[src/rtl/cu_pkg.sv]
// Shared types, opcode/func encodings and the decode table for the multicycle control unit.
// CU_LONGOP_EN adds the LONG state and the multiply-class function decode.
package cu_pkg;

    typedef enum logic [2:0] {
        ST_FETCH  = 3'd0,
        ST_DECODE = 3'd1,
        ST_EXEC   = 3'd2,
`ifdef CU_LONGOP_EN
        ST_LONG   = 3'd3,
`endif
        ST_MEM    = 3'd4,
        ST_WB     = 3'd5,
        ST_HALT   = 3'd6,
        ST_FAULT  = 3'd7
    } state_e;

    typedef enum logic [2:0] {
        CLS_R, CLS_LOAD, CLS_STORE, CLS_BRANCH, CLS_JUMP, CLS_LONG, CLS_HALT, CLS_NONE
    } cls_e;

    localparam logic [5:0] OP_R    = 6'b000000;
    localparam logic [5:0] OP_LW   = 6'b100011;
    localparam logic [5:0] OP_SW   = 6'b101011;
    localparam logic [5:0] OP_BEQ  = 6'b100000;
    localparam logic [5:0] OP_BNE  = 6'b100010;
    localparam logic [5:0] OP_BLT  = 6'b100101;
    localparam logic [5:0] OP_BGTZ = 6'b000111;
    localparam logic [5:0] OP_BLEZ = 6'b000110;
    localparam logic [5:0] OP_J    = 6'b111110;

    localparam logic [5:0] FN_HALT = 6'b000000;
    localparam logic [5:0] FN_ADD  = 6'b100000;
    localparam logic [5:0] FN_SUB  = 6'b100010;
    localparam logic [5:0] FN_AND  = 6'b100100;
    localparam logic [5:0] FN_OR   = 6'b100101;
    localparam logic [5:0] FN_SLT  = 6'b101010;
    localparam logic [5:0] FN_MUL  = 6'b011000;

    // Control word layout, LSB first: b_src[1:0], op_sel, ext_sel, reg_dst[1:0],
    // wb_src[1:0], mem_write, reg_write, pc_src[1:0].
    localparam int CW_W         = 12;
    localparam int CW_B_SRC     = 0;
    localparam int CW_OP_SEL    = 2;
    localparam int CW_EXT_SEL   = 3;
    localparam int CW_REG_DST   = 4;
    localparam int CW_WB_SRC    = 6;
    localparam int CW_MEM_WRITE = 8;
    localparam int CW_REG_WRITE = 9;
    localparam int CW_PC_SRC    = 10;

    //                                     pc_src reg_w mem_w wb_src reg_dst ext  op   b_src
    localparam logic [CW_W-1:0] CW_RTYPE  = {2'b00, 1'b1, 1'b0, 2'b00, 2'b01, 1'b0, 1'b1, 2'b00};
    localparam logic [CW_W-1:0] CW_LOAD   = {2'b00, 1'b1, 1'b0, 2'b01, 2'b00, 1'b1, 1'b0, 2'b01};
    localparam logic [CW_W-1:0] CW_STORE  = {2'b00, 1'b0, 1'b1, 2'b00, 2'b00, 1'b1, 1'b0, 2'b01};
    localparam logic [CW_W-1:0] CW_BRANCH = {2'b11, 1'b0, 1'b0, 2'b00, 2'b00, 1'b1, 1'b0, 2'b00};
    localparam logic [CW_W-1:0] CW_JUMP   = {2'b10, 1'b0, 1'b0, 2'b00, 2'b00, 1'b0, 1'b0, 2'b00};
    localparam logic [CW_W-1:0] CW_MUL    = {2'b00, 1'b1, 1'b0, 2'b10, 2'b01, 1'b0, 1'b1, 2'b00};

    typedef struct packed {
        logic [CW_W-1:0] word;
        cls_e            cls;
        logic            legal;
    } dec_t;

    function automatic dec_t cu_decode(input logic [5:0] op, input logic [5:0] fn);
        dec_t d;
        d.word  = '0;
        d.cls   = CLS_NONE;
        d.legal = 1'b0;
        case (op)
            OP_R: begin
                if (fn == FN_HALT) begin
                    d.cls   = CLS_HALT;
                    d.legal = 1'b1;
                end else if (fn inside {FN_ADD, FN_SUB, FN_AND, FN_OR, FN_SLT}) begin
                    d.word  = CW_RTYPE;
                    d.cls   = CLS_R;
                    d.legal = 1'b1;
                end
`ifdef CU_LONGOP_EN
                else if (fn == FN_MUL) begin
                    d.word  = CW_MUL;
                    d.cls   = CLS_LONG;
                    d.legal = 1'b1;
                end
`endif
            end
            OP_LW: begin
                d.word  = CW_LOAD;
                d.cls   = CLS_LOAD;
                d.legal = 1'b1;
            end
            OP_SW: begin
                d.word  = CW_STORE;
                d.cls   = CLS_STORE;
                d.legal = 1'b1;
            end
            OP_BEQ, OP_BNE, OP_BLT, OP_BGTZ, OP_BLEZ: begin
                d.word  = CW_BRANCH;
                d.cls   = CLS_BRANCH;
                d.legal = 1'b1;
            end
            OP_J: begin
                d.word  = CW_JUMP;
                d.cls   = CLS_JUMP;
                d.legal = 1'b1;
            end
            default: ;
        endcase
        return d;
    endfunction

endpackage

[src/rtl/cu_watchdog.sv]
// Wait-cycle counter for the control unit; o_expire flags the last permitted wait cycle
// so the FSM can still let a same-cycle completion win over the fault.
module cu_watchdog #(
    parameter int TMO_W       = 4,
    parameter int MEM_TIMEOUT = 15
) (
    input  logic clk,
    input  logic rst_n,
    input  logic i_clear,
    input  logic i_enable,
    output logic o_expire
);

    logic [TMO_W-1:0] r_count;

    // NOTE: state registers use non-blocking assignments so every flop samples pre-edge values.
    always_ff @(posedge clk) begin
        if (!rst_n || i_clear) begin
            r_count <= '0;
        end else if (i_enable) begin
            r_count <= r_count + TMO_W'(1);
        end
    end

    assign o_expire = (r_count == TMO_W'(MEM_TIMEOUT - 1));

endmodule

[src/rtl/multicycle_control_fsm.sv]
// Multicycle control unit: FETCH/DECODE/EXEC/MEM/WB sequencing with memory handshake and watchdog.
// Define CU_LONGOP_EN to enable the LONG state and the alu_start/alu_done handshake.
module multicycle_control_fsm
    import cu_pkg::*;
#(
    parameter int OP_W        = 6,
    parameter int FUNC_W      = 6,
    parameter int TMO_W       = 4,
    parameter int MEM_TIMEOUT = 15
) (
    input  logic              clk,
    input  logic              rst_n,
    input  logic [OP_W-1:0]   opcode,
    input  logic [FUNC_W-1:0] func,
    input  logic              zero,
    input  logic              mem_ready,
    input  logic              alu_done,
    output logic              ir_load,
    output logic              pc_load,
    output logic              mem_req,
    output logic              cu_mem_write,
    output logic              cu_reg_write,
    output logic              cu_op_sel,
    output logic              cu_ext_sel,
    output logic [1:0]        cu_pc_src,
    output logic [1:0]        cu_reg_dst,
    output logic [1:0]        cu_b_src,
    output logic [1:0]        cu_wb_src,
    output logic              alu_start,
    output logic              halted,
    output logic              fault
);

    state_e          r_state;
    state_e          w_next_state;
    logic [CW_W-1:0] r_word;
    cls_e            r_class;
    logic            r_active;
    dec_t            w_dec;
    logic            w_waiting;
    logic            w_wd_clear;
    logic            w_wd_expire;

    assign w_dec = cu_decode(opcode, func);

    // r_active is low for the cycle following a reset edge, holding every control at 0 then.
    always_ff @(posedge clk) begin
        if (!rst_n) begin
            r_state  <= ST_FETCH;
            r_word   <= '0;
            r_class  <= CLS_NONE;
            r_active <= 1'b0;
        end else begin
            r_state  <= w_next_state;
            r_active <= 1'b1;
            if (r_state == ST_DECODE) begin
                r_word  <= w_dec.word;
                r_class <= w_dec.cls;
            end
        end
    end

`ifdef CU_LONGOP_EN
    logic r_long_entry;

    always_ff @(posedge clk) begin
        if (!rst_n) begin
            r_long_entry <= 1'b0;
        end else begin
            r_long_entry <= (r_state == ST_EXEC) && (w_next_state == ST_LONG);
        end
    end
`else
    logic w_unused_alu_done;
    assign w_unused_alu_done = alu_done;
`endif

    // NOTE: every always_comb output gets a default first, so no path can infer a latch.
    always_comb begin
        w_next_state = r_state;
        w_waiting    = 1'b0;
        ir_load      = 1'b0;
        pc_load      = 1'b0;
        mem_req      = 1'b0;
        cu_mem_write = 1'b0;
        cu_reg_write = 1'b0;
        cu_op_sel    = 1'b0;
        cu_ext_sel   = 1'b0;
        cu_pc_src    = 2'b00;
        cu_reg_dst   = 2'b00;
        cu_b_src     = 2'b00;
        cu_wb_src    = 2'b00;
        alu_start    = 1'b0;
        if (r_active) begin
            case (r_state)
                ST_FETCH: begin
                    mem_req   = 1'b1;
                    w_waiting = !mem_ready;
                    if (mem_ready) begin
                        ir_load      = 1'b1;
                        pc_load      = 1'b1;
                        w_next_state = ST_DECODE;
                    end else if (w_wd_expire) begin
                        w_next_state = ST_FAULT;
                    end
                end
                ST_DECODE: begin
                    if (!w_dec.legal)              w_next_state = ST_FAULT;
                    else if (w_dec.cls == CLS_HALT) w_next_state = ST_HALT;
                    else                           w_next_state = ST_EXEC;
                end
                ST_EXEC: begin
                    cu_b_src   = r_word[CW_B_SRC +: 2];
                    cu_op_sel  = r_word[CW_OP_SEL];
                    cu_ext_sel = r_word[CW_EXT_SEL];
                    case (r_class)
                        CLS_R:               w_next_state = ST_WB;
                        CLS_LOAD, CLS_STORE: w_next_state = ST_MEM;
                        CLS_BRANCH: begin
                            pc_load      = 1'b1;
                            cu_pc_src    = zero ? 2'b00 : r_word[CW_PC_SRC +: 2];
                            w_next_state = ST_FETCH;
                        end
                        CLS_JUMP: begin
                            pc_load      = 1'b1;
                            cu_pc_src    = r_word[CW_PC_SRC +: 2];
                            w_next_state = ST_FETCH;
                        end
`ifdef CU_LONGOP_EN
                        CLS_LONG:            w_next_state = ST_LONG;
`endif
                        default:             w_next_state = ST_FAULT;
                    endcase
                end
`ifdef CU_LONGOP_EN
                ST_LONG: begin
                    alu_start = r_long_entry;
                    w_waiting = !alu_done;
                    if (alu_done)         w_next_state = ST_WB;
                    else if (w_wd_expire) w_next_state = ST_FAULT;
                end
`endif
                ST_MEM: begin
                    mem_req      = 1'b1;
                    cu_mem_write = r_word[CW_MEM_WRITE];
                    w_waiting    = !mem_ready;
                    if (mem_ready) begin
                        w_next_state = (r_class == CLS_STORE) ? ST_FETCH : ST_WB;
                    end else if (w_wd_expire) begin
                        w_next_state = ST_FAULT;
                    end
                end
                ST_WB: begin
                    cu_reg_write = r_word[CW_REG_WRITE];
                    cu_reg_dst   = r_word[CW_REG_DST +: 2];
                    cu_wb_src    = r_word[CW_WB_SRC +: 2];
                    w_next_state = ST_FETCH;
                end
                ST_HALT, ST_FAULT: ;
                default: w_next_state = ST_FAULT;
            endcase
        end
    end

    // Any state change restarts the wait count, so each FETCH/MEM/LONG visit starts at zero.
    assign w_wd_clear = (w_next_state != r_state);

    cu_watchdog #(
        .TMO_W       (TMO_W),
        .MEM_TIMEOUT (MEM_TIMEOUT)
    ) u_watchdog (
        .clk      (clk),
        .rst_n    (rst_n),
        .i_clear  (w_wd_clear),
        .i_enable (w_waiting),
        .o_expire (w_wd_expire)
    );

    assign halted = (r_state == ST_HALT);
    assign fault  = (r_state == ST_FAULT);

endmodule

[config.mk]
export PLATFORM = ihp-sg13g2
export DESIGN_NAME = multicycle_control_fsm
export DESIGN_NICKNAME = d
export VERILOG_FILES = /design/src/rtl/cu_pkg.sv /design/src/rtl/cu_watchdog.sv /design/src/rtl/multicycle_control_fsm.sv
export SDC_FILE = /design/constraint.sdc
export NUM_CORES = 1
export LEC_CHECK = 0
export ABC_AREA = 0
export BUFFER_PORTS_ARGS = -buffer_cell sg13g2_buf_2
export CAP_MARGIN = 15
export CELL_PAD_IN_SITES_DETAIL_PLACEMENT = 0
export CELL_PAD_IN_SITES_GLOBAL_PLACEMENT = 1
export CORE_MARGIN = 18
export CORE_UTILIZATION = 43
export CTS_CLUSTER_SIZE = 5
export DETAILED_ROUTE_END_ITERATION = 7
export PLACE_DENSITY = 0.83
export REMOVE_ABC_BUFFERS = 1
export SLEW_MARGIN = 20
export SYNTH_ARGS = -nofsm -noshare
export SYNTH_HDL_FRONTEND = slang
export SYNTH_SLANG_ARGS = --single-unit
[constraint.sdc]
create_clock -name clk -period 1.31 [get_ports clk]
set_input_delay 0.131 -clock clk [delete_from_list [all_inputs] [get_ports clk]]
set_output_delay 0.131 -clock clk [all_outputs]
set_load 0.02 [all_outputs]
[ihp-sg13g2_excerpts/config.mk]
# From ihp-sg13g2/config.mk (excerpt)
# A value set with ?= is a default, which the design's own settings replace.
export DONT_USE_CELLS += \
sg13g2_lgcp_1 \
sg13g2_sighold \
sg13g2_slgcp_1 \
sg13g2_dfrbp_2
export CORE_MARGIN ?= 17.5
export PLACE_DENSITY ?= 0.65
export MIN_ROUTING_LAYER    ?= Metal2
export MAX_ROUTING_LAYER    ?= Metal5
[ihp-sg13g2_excerpts/tech.lef]
# From ihp-sg13g2/lef/sg13g2_tech.lef (excerpt)
LAYER Metal2
  TYPE ROUTING ;
  DIRECTION VERTICAL ;
  PITCH 0.48 ;
  WIDTH 0.20 ;
END Metal2
LAYER Metal3
  TYPE ROUTING ;
  DIRECTION HORIZONTAL ;
  PITCH 0.42 ;
  WIDTH 0.20 ;
END Metal3
LAYER Metal4
  TYPE ROUTING ;
  DIRECTION VERTICAL ;
  PITCH 0.48 ;
  WIDTH 0.20 ;
END Metal4
LAYER Metal5
  TYPE ROUTING ;
  DIRECTION HORIZONTAL ;
  PITCH 0.42 ;
  WIDTH 0.20 ;
END Metal5
# From ihp-sg13g2/lef/sg13g2_stdcell.lef (excerpt)
SITE CoreSite
  CLASS CORE ;
  SIZE 0.48 BY 3.78 ;
END CoreSite
[ihp-sg13g2_excerpts/setRC.tcl]
# From ihp-sg13g2/setRC.tcl (excerpt)
# kohm/um and pF/um, for estimates until the routed wires are extracted.
set_layer_rc -layer Metal2 -resistance 2.53519E-03 -capacitance 1.69121E-04
set_layer_rc -layer Metal3 -resistance 1.54329E-03 -capacitance 1.82832E-04
set_layer_rc -layer Metal4 -resistance 6.31424E-04 -capacitance 1.66454E-04
set_layer_rc -layer Metal5 -resistance 6.84051E-04 -capacitance 8.57431E-05
set_wire_rc -signal -resistance 2.07259E-03 -capacitance 1.73072E-04
set_wire_rc -clock -resistance 2.48603E-03 -capacitance 1.44812E-04
[ihp-sg13g2_excerpts/cells.lib]
/* An excerpt, not the whole library; the values are those that the flow read. It holds, for a
   selection of cell families, the type with the most instances after synthesis of the first run.
   Some cells of the worst setup path after layout of the first run are included. Delay tables are
   given for some arcs of that path, cut to the rows and columns near its slews and loads. Further
   tables are examples, with their first few index points only. Everything else is left out. */
/* ihp-sg13g2/lib/sg13g2_stdcell_typ_1p20V_25C.lib */
library (sg13g2_stdcell_typ_1p20V_25C) {
  delay_model : table_lookup;
  capacitive_load_unit (1,pf);
  leakage_power_unit : "1pW";
  time_unit : "1ns";
  voltage_unit : "1V";
  nom_temperature : 25;
  nom_voltage : 1.2;
  operating_conditions (sg13g2_stdcell_typ_1p20V_25C) {
    process : 1;
    temperature : 25;
    voltage : 1.2;
  }
  power_lut_template (POWER_7x7ds1) {
    variable_1 : input_transition_time;
    variable_2 : total_output_net_capacitance;
  }
  lu_table_template (TIMING_DELAY_7x7ds1) {
    variable_1 : input_net_transition;
    variable_2 : total_output_net_capacitance;
  }
  power_lut_template (passive_POWER_7x1ds1) {
    variable_1 : input_transition_time;
  }
  cell (sg13g2_a21oi_1) {
    area : 9.072;
    cell_leakage_power : 114.477;
    pin (Y) {
      direction : "output";
      function : "!((A1*A2)+B1)";
    }
    pin (A1) {
      direction : "input";
      capacitance : 0.00301392;
    }
    pin (A2) {
      direction : "input";
      capacitance : 0.00304949;
    }
    pin (B1) {
      direction : "input";
      capacitance : 0.00287829;
    }
  }
  cell (sg13g2_and2_1) {
    area : 9.072;
    cell_leakage_power : 137.61;
    pin (X) {
      direction : "output";
      function : "(A*B)";
    }
    pin (A) {
      direction : "input";
      capacitance : 0.00254256;
    }
    pin (B) {
      direction : "input";
      capacitance : 0.00253612;
    }
  }
  cell (sg13g2_and3_1) {
    area : 12.7008;
    pin (X) {
      direction : "output";
      function : "(A*B*C)";
      timing () {
        related_pin : "C";
        timing_sense : positive_unate;
        timing_type : combinational;
        cell_rise (TIMING_DELAY_7x7ds1) {
          index_1 ("0.0186, 0.0966");
          index_2 ("0.001, 0.0234");
          values ( \
            "0.102966, 0.178324", \
            "0.132, 0.208011" \
          );
        }
      }
    }
    pin (A) {
      direction : "input";
      capacitance : 0.00253572;
    }
    pin (B) {
      direction : "input";
      capacitance : 0.00251441;
    }
    pin (C) {
      direction : "input";
      capacitance : 0.00252248;
    }
  }
  cell (sg13g2_buf_1) {
    area : 7.2576;
    pin (X) {
      direction : "output";
      function : "A";
      timing () {
        related_pin : "A";
        timing_sense : positive_unate;
        timing_type : combinational;
        cell_fall (TIMING_DELAY_7x7ds1) {
          index_1 ("0.0186, 0.0966");
          index_2 ("0.001, 0.0234");
          values ( \
            "0.0526983, 0.107891", \
            "0.0854813, 0.142136" \
          );
        }
      }
    }
    pin (A) {
      direction : "input";
      capacitance : 0.00226339;
    }
  }
  cell (sg13g2_buf_2) {
    area : 9.072;
    pin (X) {
      direction : "output";
      function : "A";
      timing () {
        related_pin : "A";
        timing_sense : positive_unate;
        timing_type : combinational;
        cell_rise (TIMING_DELAY_7x7ds1) {
          index_1 ("0.0186, 0.0966");
          index_2 ("0.001, 0.0468");
          values ( \
            "0.0560683, 0.126202", \
            "0.0935084, 0.164723" \
          );
        }
      }
    }
    pin (A) {
      direction : "input";
      capacitance : 0.00261926;
    }
  }
  cell (sg13g2_dfrbpq_1) {
    area : 48.9888;
    cell_leakage_power : 510.516;
    pin (Q) {
      direction : "output";
      function : "IQ";
      timing () {
        related_pin : "CLK";
        timing_sense : non_unate;
        timing_type : rising_edge;
        cell_fall (TIMING_DELAY_7x7ds1) {
          index_1 ("0.0186, 0.0966");
          index_2 ("0.001, 0.0234");
          values ( \
            "0.154285, 0.209118", \
            "0.191894, 0.246853" \
          );
        }
      }
    }
    pin (CLK) {
      direction : "input";
      capacitance : 0.00276968;
      internal_power () {
        rise_power (passive_POWER_7x1ds1) {
          index_1 ("0.0186, 0.0966, 0.174");
          values ( \
            "0.0110468, 0.0106605, 0.0106869" \
          );
        }
      }
    }
    pin (D) {
      direction : "input";
      capacitance : 0.00141962;
    }
    pin (RESET_B) {
      direction : "input";
      capacitance : 0.00508666;
    }
    ff (IQ,IQN) {
      clear : "RESET_B'";
      clocked_on : "CLK";
      next_state : "D";
    }
  }
  cell (sg13g2_nor2_1) {
    area : 7.2576;
    cell_leakage_power : 82.9235;
    pin (Y) {
      direction : "output";
      function : "!(A+B)";
      timing () {
        related_pin : "B";
        timing_sense : negative_unate;
        timing_type : combinational;
        cell_rise (TIMING_DELAY_7x7ds1) {
          index_1 ("0.0186, 0.0966");
          index_2 ("0.001, 0.0234, 0.039");
          values ( \
            "0.0354437, 0.167884, 0.257977", \
            "0.0583183, 0.203188, 0.293381" \
          );
        }
      }
      internal_power () {
        related_pin : "B";
        rise_power (POWER_7x7ds1) {
          index_1 ("0.0186, 0.0966, 0.174");
          index_2 ("0.001, 0.0234");
          values ( \
            "0.00214703, 0.00254861", \
            "0.00206685, 0.00230515", \
            "0.00221496, 0.00228389" \
          );
        }
      }
    }
    pin (A) {
      direction : "input";
      capacitance : 0.00304068;
    }
    pin (B) {
      direction : "input";
      capacitance : 0.00291906;
    }
  }
  cell (sg13g2_or2_2) {
    area : 10.8864;
    pin (X) {
      direction : "output";
      function : "(A+B)";
      timing () {
        related_pin : "A";
        timing_sense : positive_unate;
        timing_type : combinational;
        cell_fall (TIMING_DELAY_7x7ds1) {
          index_1 ("0.0186, 0.0966, 0.174");
          index_2 ("0.001, 0.0468");
          values ( \
            "0.120569, 0.199018", \
            "0.151225, 0.230196", \
            "0.174911, 0.254961" \
          );
        }
      }
    }
    pin (A) {
      direction : "input";
      capacitance : 0.00245609;
    }
    pin (B) {
      direction : "input";
      capacitance : 0.00228363;
    }
  }
}
* After elaboration in Yosys (flattened, before gate mapping)
Cells that the tools add are included.
** Storage, ports and cells
- Bits of input ports :: 17
- Register bits :: 23
- Word-level logic and storage cells :: 87
** Cells by class
- Add/subtract/negate cells :: 1
- Muxes and demuxes :: 42
- Eq/ne operators :: 26
- Reduce and logical (&&, ||, !) cells :: 13
** Operators by type and width (number)
- case mux 16 bit (5 select lines) :: 1
- equality test 6 bit (second input constant) :: 11
- 2-to-1 mux 3 bit :: 7
- equality test 3 bit (second input constant) :: 6
- 2-to-1 mux 1 bit :: 18
- 2-to-1 mux 2 bit :: 9
- case mux 3 bit (6 select lines) :: 1
- 2-to-1 mux 14 bit :: 1
- equality test 6 x 3 -> 1 bit (second input constant) :: 2
- zero test 6 bit :: 2
- 2-to-1 mux 12 bit :: 1
- equality test 3 x 2 -> 1 bit (second input constant) :: 3
- case mux 3 bit (3 select lines) :: 1
- OR reduction 2 bit :: 4
- equality test 3 x 1 -> 1 bit (second input constant) :: 2
- zero test 3 bit :: 2
- nonzero test 5 bit :: 1
- OR reduction 5 bit :: 1
- adder 4 x 1 -> 4 bit (second input constant) :: 1
- equality test 4 bit (second input constant) :: 1
- 2-to-1 mux 4 bit :: 1
- case mux 2 bit (2 select lines) :: 1
- inequality test 3 bit :: 1
- zero test 1 bit :: 2
- 2 further kinds :: 2

* Depth between registers and ports, before layout
Gate-level depths: netlist of the first run.
- Word-level depth :: 12
- Gate-level depth with buffers :: 8
- Gate-level depth less buffers :: 6

* Modules after synthesis
A second synthesis of the first run with hierarchy kept.
** Unflattened totals
- Cell total of the unflattened synthesis :: 199
- Area, all modules :: 2536.3 um^2
** By module, submodules not included
- multicycle_control_fsm :: instances 1, cells an instance 180, sequential area each 734.8 um^2, area an instance 2189.8 um^2
- cu_watchdog :: instances 1, cells an instance 19, sequential area each 196.0 um^2, area an instance 346.6 um^2

* Worst setup path before layout of the first run
No wires, ideal clock.
- Path type :: register -> register
- Start :: reg r_state[0]
- End :: reg u_watchdog.r_count[0]
- Slack :: 0.180 ns
- Clock period less this slack :: 1.130 ns
- Data required time :: 1.182 ns
- Stages on the path, launching flop included :: 9
- Arrival :: 1.001 ns
- Path through :: dfrbpq_1 > buf_8 > nor2b_2 > nand2_2 > buf_4 > nor4_2 > nor4_1 > a221oi_1 > nor2_1
** On the way
- Word-level cells in the longest chain between the ends :: 6
- Elaborated cells between the ends (all ways) :: 18
** Ends and longest elaborated chain
- start, declared :: line multicycle_control_fsm.sv:34 : state_e r_state;
- start signal, assigned :: line multicycle_control_fsm.sv:54 : r_state <= w_next_state;
- equality test 3 bit / 2-to-1 mux 3 bit (equally long branches) :: line multicycle_control_fsm.sv:95, multicycle_control_fsm.sv:103, multicycle_control_fsm.sv:149
- OR reduction 2 bit, or another cell as far along :: line multicycle_control_fsm.sv:95 : case (r_state)
- case mux 3 bit (6 select lines) :: line multicycle_control_fsm.sv:95
- 2-to-1 mux 3 bit :: line multicycle_control_fsm.sv:94 : if (r_active) begin
- inequality test 3 bit :: line multicycle_control_fsm.sv:166 : assign w_wd_clear = (w_next_state != r_state);
- logical OR 1 bit :: line cu_watchdog.sv:18 : if (!rst_n || i_clear) begin
- end signal, assigned :: line cu_watchdog.sv:21 : r_count <= r_count + TMO_W'(1);
- end, declared :: line cu_watchdog.sv:14 : logic [TMO_W-1:0] r_count;
Parallel ways exist; a longest one is shown, timed or not.
A chain may end at the register's enable or synchronous reset.

* Worst setup path in the final report of the first run
- Start :: reg r_state[0]
- End :: out cu_mem_write
** On the way
- Word-level cells in the longest chain between the ends :: 3
** Ends and longest elaborated chain
- equality test 3 bit :: line multicycle_control_fsm.sv:95
- 2-to-1 mux 1 bit :: line multicycle_control_fsm.sv:95
- 2-to-1 mux 1 bit :: line multicycle_control_fsm.sv:94
- end, declared :: line multicycle_control_fsm.sv:21 : output logic cu_mem_write,
No other way between the ends.

* Use of the excerpt's cells after synthesis of the first run
** Instances and area
- nor2_1 :: number 24, total area 174.2 um^2
- dfrbpq_1 :: number 19, total area 930.8 um^2
- a21oi_1 :: number 17, total area 154.2 um^2
- and2_1 :: number 16, total area 145.2 um^2
- buf_1 :: number 5, total area 36.3 um^2
- and3_1 :: number 4, total area 50.8 um^2
- or2_2 :: number 1, total area 10.9 um^2
- buf_2 :: number 1, total area 9.1 um^2
- types not in the excerpt (30) :: number 115, total area 1264.5 um^2
- all cells :: number 202, total area 2775.9 um^2

* Worst setup path after layout of the first run, arc by arc
Loads are pin plus wire capacitance. Wire resistance can move a delay away from a plain table lookup.
** Launch
- Path type :: register -> output
- Launch clock arrival :: 0.1858 ns
** Arcs
- dfrbpq_1 :: pins CLK to Q, edges rise to fall, wire delay to the input 0.0000 ns, input transition 0.0429 ns, fanout 2, load capacitance 0.0063 pF, cell delay 0.1789 ns, arrival at the output 0.3647 ns
- buf_1 :: pins A to X, edges fall to fall, wire delay to the input 0.0000 ns, input transition 0.0286 ns, fanout 5, load capacitance 0.0194 pF, cell delay 0.1022 ns, arrival at the output 0.4670 ns
- or2_2 :: pins A to X, edges fall to fall, wire delay to the input 0.0003 ns, input transition 0.0683 ns, fanout 5, load capacitance 0.0238 pF, cell delay 0.1791 ns, arrival at the output 0.6464 ns
- nor2_1 :: pins B to Y, edges fall to rise, wire delay to the input 0.0001 ns, input transition 0.0629 ns, fanout 2, load capacitance 0.0083 pF, cell delay 0.0938 ns, arrival at the output 0.7404 ns
- buf_2 :: pins A to X, edges rise to rise, wire delay to the input 0.0000 ns, input transition 0.0897 ns, fanout 2, load capacitance 0.0110 pF, cell delay 0.1056 ns, arrival at the output 0.8461 ns
- and3_1 :: pins C to X, edges rise to rise, wire delay to the input 0.0001 ns, input transition 0.0358 ns, fanout 1, load capacitance 0.0072 pF, cell delay 0.1304 ns, arrival at the output 0.9765 ns
- buf_2 :: pins A to X, edges rise to rise, wire delay to the input 0.0001 ns, input transition 0.0478 ns, fanout 1, load capacitance 0.0223 pF, cell delay 0.1028 ns, arrival at the output 1.0794 ns
** At the end point
- Arrival :: 1.0797 ns
- Data required time :: 1.1790 ns
- Slack :: 0.0993 ns

==> results of run 1 <==
power by group through the flow:
stage               logic [mW]  clock network, mW  registers, mW
floorplan                0.122                  0          0.819
global placement         0.208                  0          0.814
detailed placement       0.209                  0          0.815
CTS                      0.211              0.288          0.805
global route             0.243              0.313          0.808
finish                   0.219              0.276          0.806
sequential cells by signal (all words and copies together) (netlist names):
name                count
r_class                 3
r_word                  8
r_state                 3
r_active                1
u_watchdog.r_count      4
worst max path at each step:
stage | startpoint | end | slack [ps] | cells after the start
4_1_cts | r_state[0]$_SDFF_PN0_ | cu_pc_src[0] | 30 | 7
2_1_floorplan | r_state[0]$_SDFF_PN0_ | u_watchdog.r_count[0]$_SDFFE_PP0P_ | 70 | 6
6_report | r_state[0]$_SDFF_PN0_ | cu_mem_write | 100 | 6
3_3_place_gp | opcode[4] | u_watchdog.r_count[1]$_SDFFE_PP0P_ | 70 | 8
5_1_grt | r_state[0]$_SDFF_PN0_ | cu_mem_write | 1 | 6
3_5_place_dp | opcode[0] | u_watchdog.r_count[3]$_SDFFE_PP0P_ | 70 | 8
what timing repair did:
item / in CTS / in global routing
hold buffers: 0 / 0
gates resized for setup: 3 / 11
setup buffers: 0 / 0
setup endpoints to repair: 2 / 14
layout by cell type, fill, tap and decap left out, types with 10 or more instances in the layout:
| cell | count |
|---|---|
| tiehi | 19 |
| o21ai_1 | 14 |
| nand3_1 | 10 |
| inv_1 | 10 |
| nor2_1 | 24 |
| buf_1 | 16 |
| dfrbpq_1 | 18 |
| and2_1 | 16 |
| buf_2 | 32 |
| a21oi_1 | 15 |
layout make-up:
type                            count  area [µm²]
Clock inverter                      1        5.44
Timing Repair Buffer               49         421
Clock buffer                        5        72.6
Tie cell                           23         167
Multi-Input combinational cell    159        1620
Inverter                           10        59.9
Sequential cell                    19         933
Fill cell                         402        3040
cell families (layout without fill, tap and decap cells):
group | Yosys count | after routing | synth area share, %
simple gates | 107 | 107 | 36.2
compound gates | 42 | 42 | 15.2
buf+inv | 22 | 65 | 8.69
flops | 19 | 19 | 33.5
xor+xnor | 5 | 5 | 2.61
mux | 5 | 5 | 3.27
other cells | 2 | 23 | 0.523
cells in the mapped netlist (all sizes together):
| library cell | n | area share, % |
|---|---|---|
| a21o | 3 | 1.4 |
| a21oi | 18 | 6.1 |
| a221oi | 3 | 1.6 |
| a22oi | 4 | 1.6 |
| and2 | 16 | 5.2 |
| and3 | 4 | 1.8 |
| buf | 12 | 6.5 |
| dfrbpq | 19 | 34 |
| inv | 10 | 2.2 |
| mux2 | 5 | 3.3 |
| nand2 | 11 | 3.1 |
| nand2b | 3 | 0.98 |
| nand3 | 10 | 3.3 |
| nand3b | 2 | 0.92 |
| nand4 | 3 | 1.2 |
| nor2 | 25 | 6.7 |
| nor2b | 11 | 3.7 |
| nor3 | 9 | 3.2 |
| nor4 | 7 | 3.9 |
| o21ai | 14 | 4.6 |
| or2 | 5 | 1.7 |
| or3 | 1 | 0.46 |
| tiehi | 1 | 0.26 |
| tielo | 1 | 0.26 |
| xnor2 | 4 | 2.1 |
| xor2 | 1 | 0.52 |
layer usage:
| layer | track usage [%] | vias to the layer above | wire, µm |
|---|---|---|---|
| Metal3 | 9.47 | 21 | 2590 |
| Metal1 | - | 813 | - |
| Metal4 | 0 | 0 | 82 |
| Metal2 | 15.0 | 685 | 2970 |
| Metal5 | 0 | - | 0 |
stage by stage:
step	util, %	total power [mW]	area (µm²)	std cells
after floorplan	-	0.941	2750	211
after global placement	49.9	1.02	3160	260
after detailed placement	49.9	1.02	3160	260
after CTS	51.3	1.30	3240	266
after global routing	51.9	1.36	3280	266
final	51.9	1.30	3280	266
==> impl_metrics.json, run 1 <==
{
  "syn_area_mm2": 0.00278,
  "drive_gt1_share_pct": 21.8,
  "max_stage_delay_ps": 180,
  "tns_ps": 0,
  "hp-start": "rst_n",
  "crit_buf_inv": 3,
  "ios": 35,
  "ant_nets": 0,
  "p_per_area_mw_per_mm2": 397,
  "rsz0062_at_grt": "true",
  "ys_ff_latch": 19,
  "drt_wl_total_mm": 5.64,
  "antennaDiodeCount": 0,
  "yosysUniqueCellTypes": 38,
  "cp_slowest_cell": "dfrbpq_1",
  "avgSynthCellArea_um2": 13.7,
  "cp-end-kind": "primary output",
  "slew_headroom_pct": 88.7,
  "gp_congestion": 0.472,
  "arrival_ps": 1080,
  "fp.dieH_um": 116,
  "critPathTopFamily": "simple AND/OR/NAND/NOR gates",
  "min_path_type": "primary input to flip-flop",
  "synthCells": 202,
  "die-area_mm2": 0.0135,
  "grt_pass1_vias": 1575,
  "worst_pin_slew_ps": 284,
  "tritoncts": "done",
  "dieWidth_um": 116,
  "final_net_count": 284,
  "fanout_violations": 0,
  "max-cap-violations": 0,
  "leakage_nw": 198,
  "clk_pin_slew_worst_paths_ps": 40,
  "finalSetupViolCount": 0,
  "drt_iter0_markers": 78,
  "r2r_cells": 8,
  "critPathMostFrequentCell": "buf_2",
  "p_int_mw": 1.03,
  "h-tree-depth": 2,
  "initial_core_util_pct": 43.9,
  "route.detailed.drc": 0,
  "status": "finished, final reports clean",
  "min_to": "r_active$_DFF_P_",
  "crit_path_cell_trace": "buf_1, or2_2, nor2_1, buf_2, and3_1, buf_2",
  "syn_to_final_growth_pct": 18.2,
  "yosys_warnings": 1,
  "combPwrFrac_pct": 16.9,
  "power_frac_seq_pct": 61.9,
  "grt.overflow.total": 0,
  "timing.hold.ws_ps": 94.0,
  "first_pass_iters": 4,
  "wl_per_cell_um": 21.2,
  "dp_hpwl_mm": 4.64,
  "worstSetupPathType": "flip-flop to primary output",
  "pre_cts_slack_ps": 69.8,
  "root_buffer": "buf_4",
  "clock_skew_ps": 4.62,
  "start_kind": "flip-flop",
  "worstReg2RegEnd": "u_watchdog.r_count[0]$_SDFFE_PP0P_",
  "cts_sinks": 19,
  "power.share.clock_pct": 21.2,
  "p_sw_mw": 0.275,
  "hold_viol_final": 0,
  "fmax_mhz": 826,
  "final.period_utilization_pct": 92.4,
  "max-vdd-ir-drop_uv": 3510,
  "grt_pass1_wl_mm": 9.23,
  "portBuffers": 29,
  "vias_per_cell": 5.71,
  "setup_slack_ps": 99.3,
  "rrSetupSlack_ps": 110,
  "r2r_start": "r_state[0]$_SDFF_PN0_",
  "taps": 0,
  "core_mm2": 0.00633,
  "crit_required_ps": 1180,
  "ys_seq_area_share_pct": 33.5,
  "drv_slew": 0,
  "layout_min_cycle_time_ps": 1210,
  "sw_frac_of_total_pct": 21.1,
  "cts_buffers": 5,
  "worst-path-max-fanout": 5,
  "min_path_cells": 1,
  "grt_max_degree": 9,
  "antenna_found_initial": 0,
  "gr-usage-all-layers_pct": 5.93,
  "vias": 1519,
  "clk_path_buf_depth": 2,
  "clock_latency_ps": 190,
  "rows": 21
}
(Power assumes the default switching activity.)
==> inputs of run 2 (changes only) <==
==> constraint.sdc (replaced) <==
create_clock -name clk -period 1.31 [get_ports clk]
set_input_delay 0.262 -clock clk [delete_from_list [all_inputs] [get_ports clk]]
set_output_delay 0.262 -clock clk [all_outputs]
set_load 0.02 [all_outputs]
==> impl_metrics.json, run 2 (synthesis results as in run 1) <==
{
  "power.share.clock_pct": 20.9,
  "worstReg2RegEnd": "u_watchdog.r_count[0]$_SDFFE_PP0P_",
  "gp_congestion": 0.471,
  "ios": 35,
  "top_usage_layer": "Metal2",
  "tritoncts": "done",
  "crit_required_ps": 1050,
  "drv_slew": 0,
  "root_buffer": "buf_4",
  "hp-start": "rst_n",
  "route.detailed.drc": 0,
  "sw_frac_of_total_pct": 21.6,
  "drt_iter0_markers": 71,
  "antenna_found_initial": 0,
  "syn_to_final_growth_pct": 30.9,
  "combPwrFrac_pct": 18.8,
  "largest_reg_flops": 8,
  "setup_slack_ps": 61.6,
  "cts_hold_buf": 0,
  "max-vdd-ir-drop_uv": 5630,
  "arrival_ps": 990,
  "fill_cells": 385,
  "drive_gt1_share_pct": 23.0,
  "rrSetupSlack_ps": 90,
  "vias": 1593,
  "clk_pin_slew_worst_paths_ps": 50,
  "first_pass_iters": 4,
  "clk_path_buf_depth": 2,
  "min_to": "r_word[10]$_SDFFE_PN0P_",
  "worstSetupPathType": "flip-flop to primary output",
  "die-area_mm2": 0.0135,
  "vias_per_cell": 5.24,
  "grt_pass1_wl_mm": 9.62,
  "dp_hpwl_mm": 4.68,
  "mostFrequentLayoutCells": "buf_1 (48), buf_2 (35), nor2_1 (22), tiehi (19)",
  "rsz0062_at_grt": "true",
  "leakage_nw": 181,
  "antennaDiodeCount": 0,
  "min_path_type": "primary input to flip-flop",
  "power_frac_seq_pct": 60.3,
  "worst_pin_slew_ps": 279,
  "grt.overflow.total": 0,
  "top_regs": "r_word (8), u_watchdog.r_count (4)",
  "cts_sinks": 19,
  "grt_max_degree": 9,
  "gr-usage-metal2_pct": 15.7,
  "dieWidth_um": 116,
  "finalSetupViolCount": 0,
  "metal3_usage_pct": 9.60,
  "clock_latency_ps": 190,
  "pre_cts_slack_ps": -39.3,
  "cp-end-kind": "primary output",
  "hold_viol_final": 0,
  "timing.hold.ws_ps": 299,
  "wl_per_cell_um": 19.2,
  "status": "finished, final reports clean",
  "h-tree-depth": 2,
  "grt_pass1_vias": 1625,
  "largest-register": "r_word",
  "r2r_start": "r_state[1]$_SDFF_PN0_",
  "drt_wl_total_mm": 5.84,
  "cts_buffers": 5,
  "stdcell_area_mm2": 0.00363,
  "fmax_mhz": 801,
  "max-cap-violations": 0,
  "clock_skew_ps": 6.95,
  "initial_core_util_pct": 43.9,
  "worst-path-max-fanout": 7,
  "p_per_area_mw_per_mm2": 371,
  "gr-usage-all-layers_pct": 6.13,
  "slew_headroom_pct": 88.9,
  "r2r_cells": 9,
  "rows": 21,
  "p_int_mw": 1.06,
  "core_mm2": 0.00633,
  "fanout_violations": 0,
  "start_kind": "flip-flop",
  "p_sw_mw": 0.291,
  "portBuffers": 29,
  "min_path_cells": 3,
  "final_common_cell": "buf_1",
  "grtUsagemetal4_pct": 0,
  "place_area_mm2": 0.00334,
  "fp.dieH_um": 116,
  "layout_min_cycle_time_ps": 1250,
  "ant_nets": 0,
  "final.period_utilization_pct": 95.3,
  "final_net_count": 322,
  "taps": 0
}
[run 2: cell types whose count changed in the layout (fill, tap and decap cells not counted), sizes merged]
cell,delta
buf,+38
[run 2: layer usage]
| layer | vias up | wire (µm) |
|---|---|---|
| Metal1 | 892 | - |
| Metal2 | 677 | 3130 |
| Metal3 | 24 | 2570 |
| Metal4 | 0 | 140 |
| Metal5 | - | 0 |
[run 2: repair_timing]
item | 4_1_cts | 5_1_grt
gates resized for setup | 11 | 9
setup buffers | 1 | 15
setup endpoints to repair | 8 | 15
hold endpoints to repair | 0 | 0
pin swaps | 4 | 12
[run 2: layout make-up]
cell class	count	area [µm²]	area share, %
clock buffer	5	72.6	2.00
clock inverter	1	5.44	0.150
inverter	10	59.9	1.65
multi-input combinational	159	1640	45.1
sequential	19	938	25.8
tie	23	167	4.59
timing repair buffer	87	751	20.7
[run 2: per-stage QoR]
| stage | setup TNS, ps | total power, mW | util (%) | cells |
|---|---|---|---|---|
| 3_5_place_dp | -130 | 1.04 | 52.8 | 282 |
| 3_3_place_gp | -113 | 1.04 | 52.8 | 282 |
| 2_1_floorplan | 0 | 0.941 | - | 211 |
| 4_1_cts | 0 | 1.33 | 55.0 | 289 |
| 6_report | 0 | 1.35 | 57.5 | 304 |
| 5_1_grt | -37.2 | 1.41 | 57.5 | 304 |
[run 2: power by group through the flow]
stage	logic (mW)	clock network [mW]	registers (mW)
2_1_floorplan	0.122	0	0.819
3_3_place_gp	0.217	0	0.818
3_5_place_dp	0.219	0	0.818
4_1_cts	0.230	0.292	0.812
5_1_grt	0.282	0.315	0.814
6_report	0.253	0.282	0.812
[run 2: worst max-delay path, cell delays in order, from the launching register on]
cell and delay [ps]:
dfrbpq_2 200, buf_8 90, or2_2 160, nor2_2 100
and3_1 150, buf_2 100
[run 2: worst max path at each step]
stage | startpoint | endpoint | slack (ps)
floorplan | r_state[0]$_SDFF_PN0_ | u_watchdog.r_count[0]$_SDFFE_PP0P_ | 70
global placement | opcode[4] | u_watchdog.r_count[1]$_SDFFE_PP0P_ | -30
detailed placement | opcode[4] | u_watchdog.r_count[3]$_SDFFE_PP0P_ | -40
CTS | r_state[1]$_SDFF_PN0_ | pc_load | 4
global route | r_state[0]$_SDFF_PN0_ | pc_load | -10
finish | r_state[0]$_SDFF_PN0_ | cu_mem_write | 60
==> inputs of run 3 (changes only) <==
==> constraint.sdc (replaced) <==
create_clock -name clk -period 1.4 [get_ports clk]
set_input_delay 0.28 -clock clk [delete_from_list [all_inputs] [get_ports clk]]
set_output_delay 0.28 -clock clk [all_outputs]
set_load 0.02 [all_outputs]
==> impl_metrics.json, run 3 (synthesis results as in run 1) <==
{
  "fmax_mhz": 750,
  "grt_pass1_wl_mm": 9.06,
  "max-vdd-ir-drop_uv": 1410,
  "min_to": "r_active$_DFF_P_",
  "cts_setup_buffers": 0,
  "clk_path_buf_depth": 2,
  "gr-usage-all-layers_pct": 5.85,
  "clock_latency_ps": 190,
  "r2r_start": "r_class[1]$_SDFFE_PN1P_",
  "tns_ps": 0,
  "final.period_utilization_pct": 95.3,
  "tritoncts": "done",
  "mostFrequentLayoutCells": "buf_2 (31), nor2_1 (23), buf_1 (22), tiehi (19), dfrbpq_1 (18)",
  "rows": 21,
  "grt_pass1_vias": 1538,
  "setup_slack_ps": 66.2,
  "hold_viol_final": 0,
  "taps": 0,
  "clock_skew_ps": 4.68,
  "clk_pin_slew_worst_paths_ps": 40,
  "dieWidth_um": 116,
  "portBuffers": 29,
  "largest_reg_flops": 8,
  "h-tree-depth": 2,
  "start_kind": "flip-flop",
  "worstReg2RegEnd": "u_watchdog.r_count[0]$_SDFFE_PP0P_",
  "gp_congestion": 0.470,
  "worstSetupPathType": "flip-flop to primary output",
  "status": "finished, final reports clean",
  "wl_per_cell_um": 20.7,
  "min_path_type": "primary input to flip-flop",
  "drive_gt1_share_pct": 20.4,
  "cts_buffers": 5,
  "dp_hpwl_mm": 4.55,
  "fanout_violations": 0,
  "initial_core_util_pct": 43.9,
  "cp-end-kind": "primary output",
  "hp-start": "rst_n",
  "slew_headroom_pct": 88.7,
  "grt.overflow.total": 0,
  "metal3_length_mm": 2.43,
  "metal2_length_mm": 3.09,
  "ant_nets": 0,
  "route.detailed.drc": 0,
  "die-area_mm2": 0.0135,
  "pre_cts_slack_ps": 56.7,
  "fill_cells": 405,
  "drt_iter0_markers": 53,
  "root_buffer": "buf_4",
  "crit_path_cell_trace": "nor2b_1, nand3b_1, a21oi_2, and2_1, buf_2",
  "post_cts_resize_count": 4,
  "fp.dieH_um": 116,
  "max_stage_delay_ps": 240,
  "vias_per_cell": 5.54,
  "ios": 35,
  "vias": 1497,
  "crit_required_ps": 1120,
  "antenna_found_initial": 0,
  "antennaDiodeCount": 0,
  "multiInputGateArea_mm2": 0.00163,
  "syn_to_final_growth_pct": 19.0,
  "finalSetupViolCount": 0,
  "arrival_ps": 1050,
  "top_regs": "r_word (8), u_watchdog.r_count (4)",
  "drv_slew": 0,
  "worst_pin_slew_ps": 283,
  "worst-path-max-fanout": 5,
  "rrSetupSlack_ps": 180,
  "largest-register": "r_word",
  "r2r_cells": 7,
  "first_pass_iters": 4,
  "dr_wl_metal4_um": 66,
  "rsz0062_at_grt": "false",
  "cp_slowest_cell": "dfrbpq_1",
  "cts_hold_buf": 0,
  "final_net_count": 288,
  "min_path_cells": 1,
  "cts_sinks": 19,
  "leakage_nw": 195,
  "max-cap-violations": 0,
  "register_area_um2": 933,
  "final_common_cell": "buf_2",
  "drt_wl_total_mm": 5.58,
  "grt_max_degree": 9,
  "core_mm2": 0.00633,
  "p_per_area_mw_per_mm2": 370,
  "layout_min_cycle_time_ps": 1330
}
==> run 3: routing by layer <==
layer	GRT usage [%]	vias to the layer above	share of wire, %
Metal4	0	0	1.2
Metal5	0	-	0
Metal3	8.92	21	43
Metal1	-	823	-
Metal2	15.3	653	55
==> run 3: power by group <==
group	internal (mW)	total [mW]	switching, mW
sequential	0.746	0.758	0.0119
combinational	0.0810	0.202	0.121
clock	0.133	0.262	0.129
==> run 3: worst max-delay path by stage <==
stage                            start  slack, ps                                  to  depth (start not counted)
3_3_place_gp                 opcode[3]         50  u_watchdog.r_count[1]$_SDFFE_PP0P_                          8
2_1_floorplan    r_state[0]$_SDFF_PN0_        160  u_watchdog.r_count[0]$_SDFFE_PP0P_                          6
3_5_place_dp                 opcode[3]         60  u_watchdog.r_count[0]$_SDFFE_PP0P_                          8
6_report       r_class[1]$_SDFFE_PN1P_         70                        cu_pc_src[1]                          5
5_1_grt        r_class[1]$_SDFFE_PN1P_          6                        cu_pc_src[1]                          5
4_1_cts          r_state[1]$_SDFF_PN0_         20                        cu_pc_src[1]                          5
==> run 3: per-stage QoR <==
step	area [µm²]	util, %	total power, mW	hold slack [ps]	std cells
2_1_floorplan	2750	-	0.881	273	211
3_3_place_gp	3190	50.4	0.958	288	264
3_5_place_dp	3190	50.4	0.958	290	264
4_1_cts	3290	52.0	1.22	242	270
5_1_grt	3300	52.2	1.27	231	270
6_report	3300	52.2	1.22	240	270
==> run 3: area by class of cell <==
type	instances	area share (%)
Sequential cell	19	28.2
Timing Repair Buffer	53	13.3
Clock inverter	1	0.165
Multi-Input combinational cell	159	49.2
Tie cell	23	5.05
Clock buffer	5	2.20
Inverter	10	1.81
==> run 3: critical path, delay by kind of cell, from the launching register on <==
| kind | cells | cell delay, ps |
|---|---|---|
| AND/OR/NAND/NOR | 3 | 400 |
| flip-flops | 1 | 240 |
| AO/OA/AOI/OAI | 1 | 120 |
| buffers and inverters | 1 | 100 |
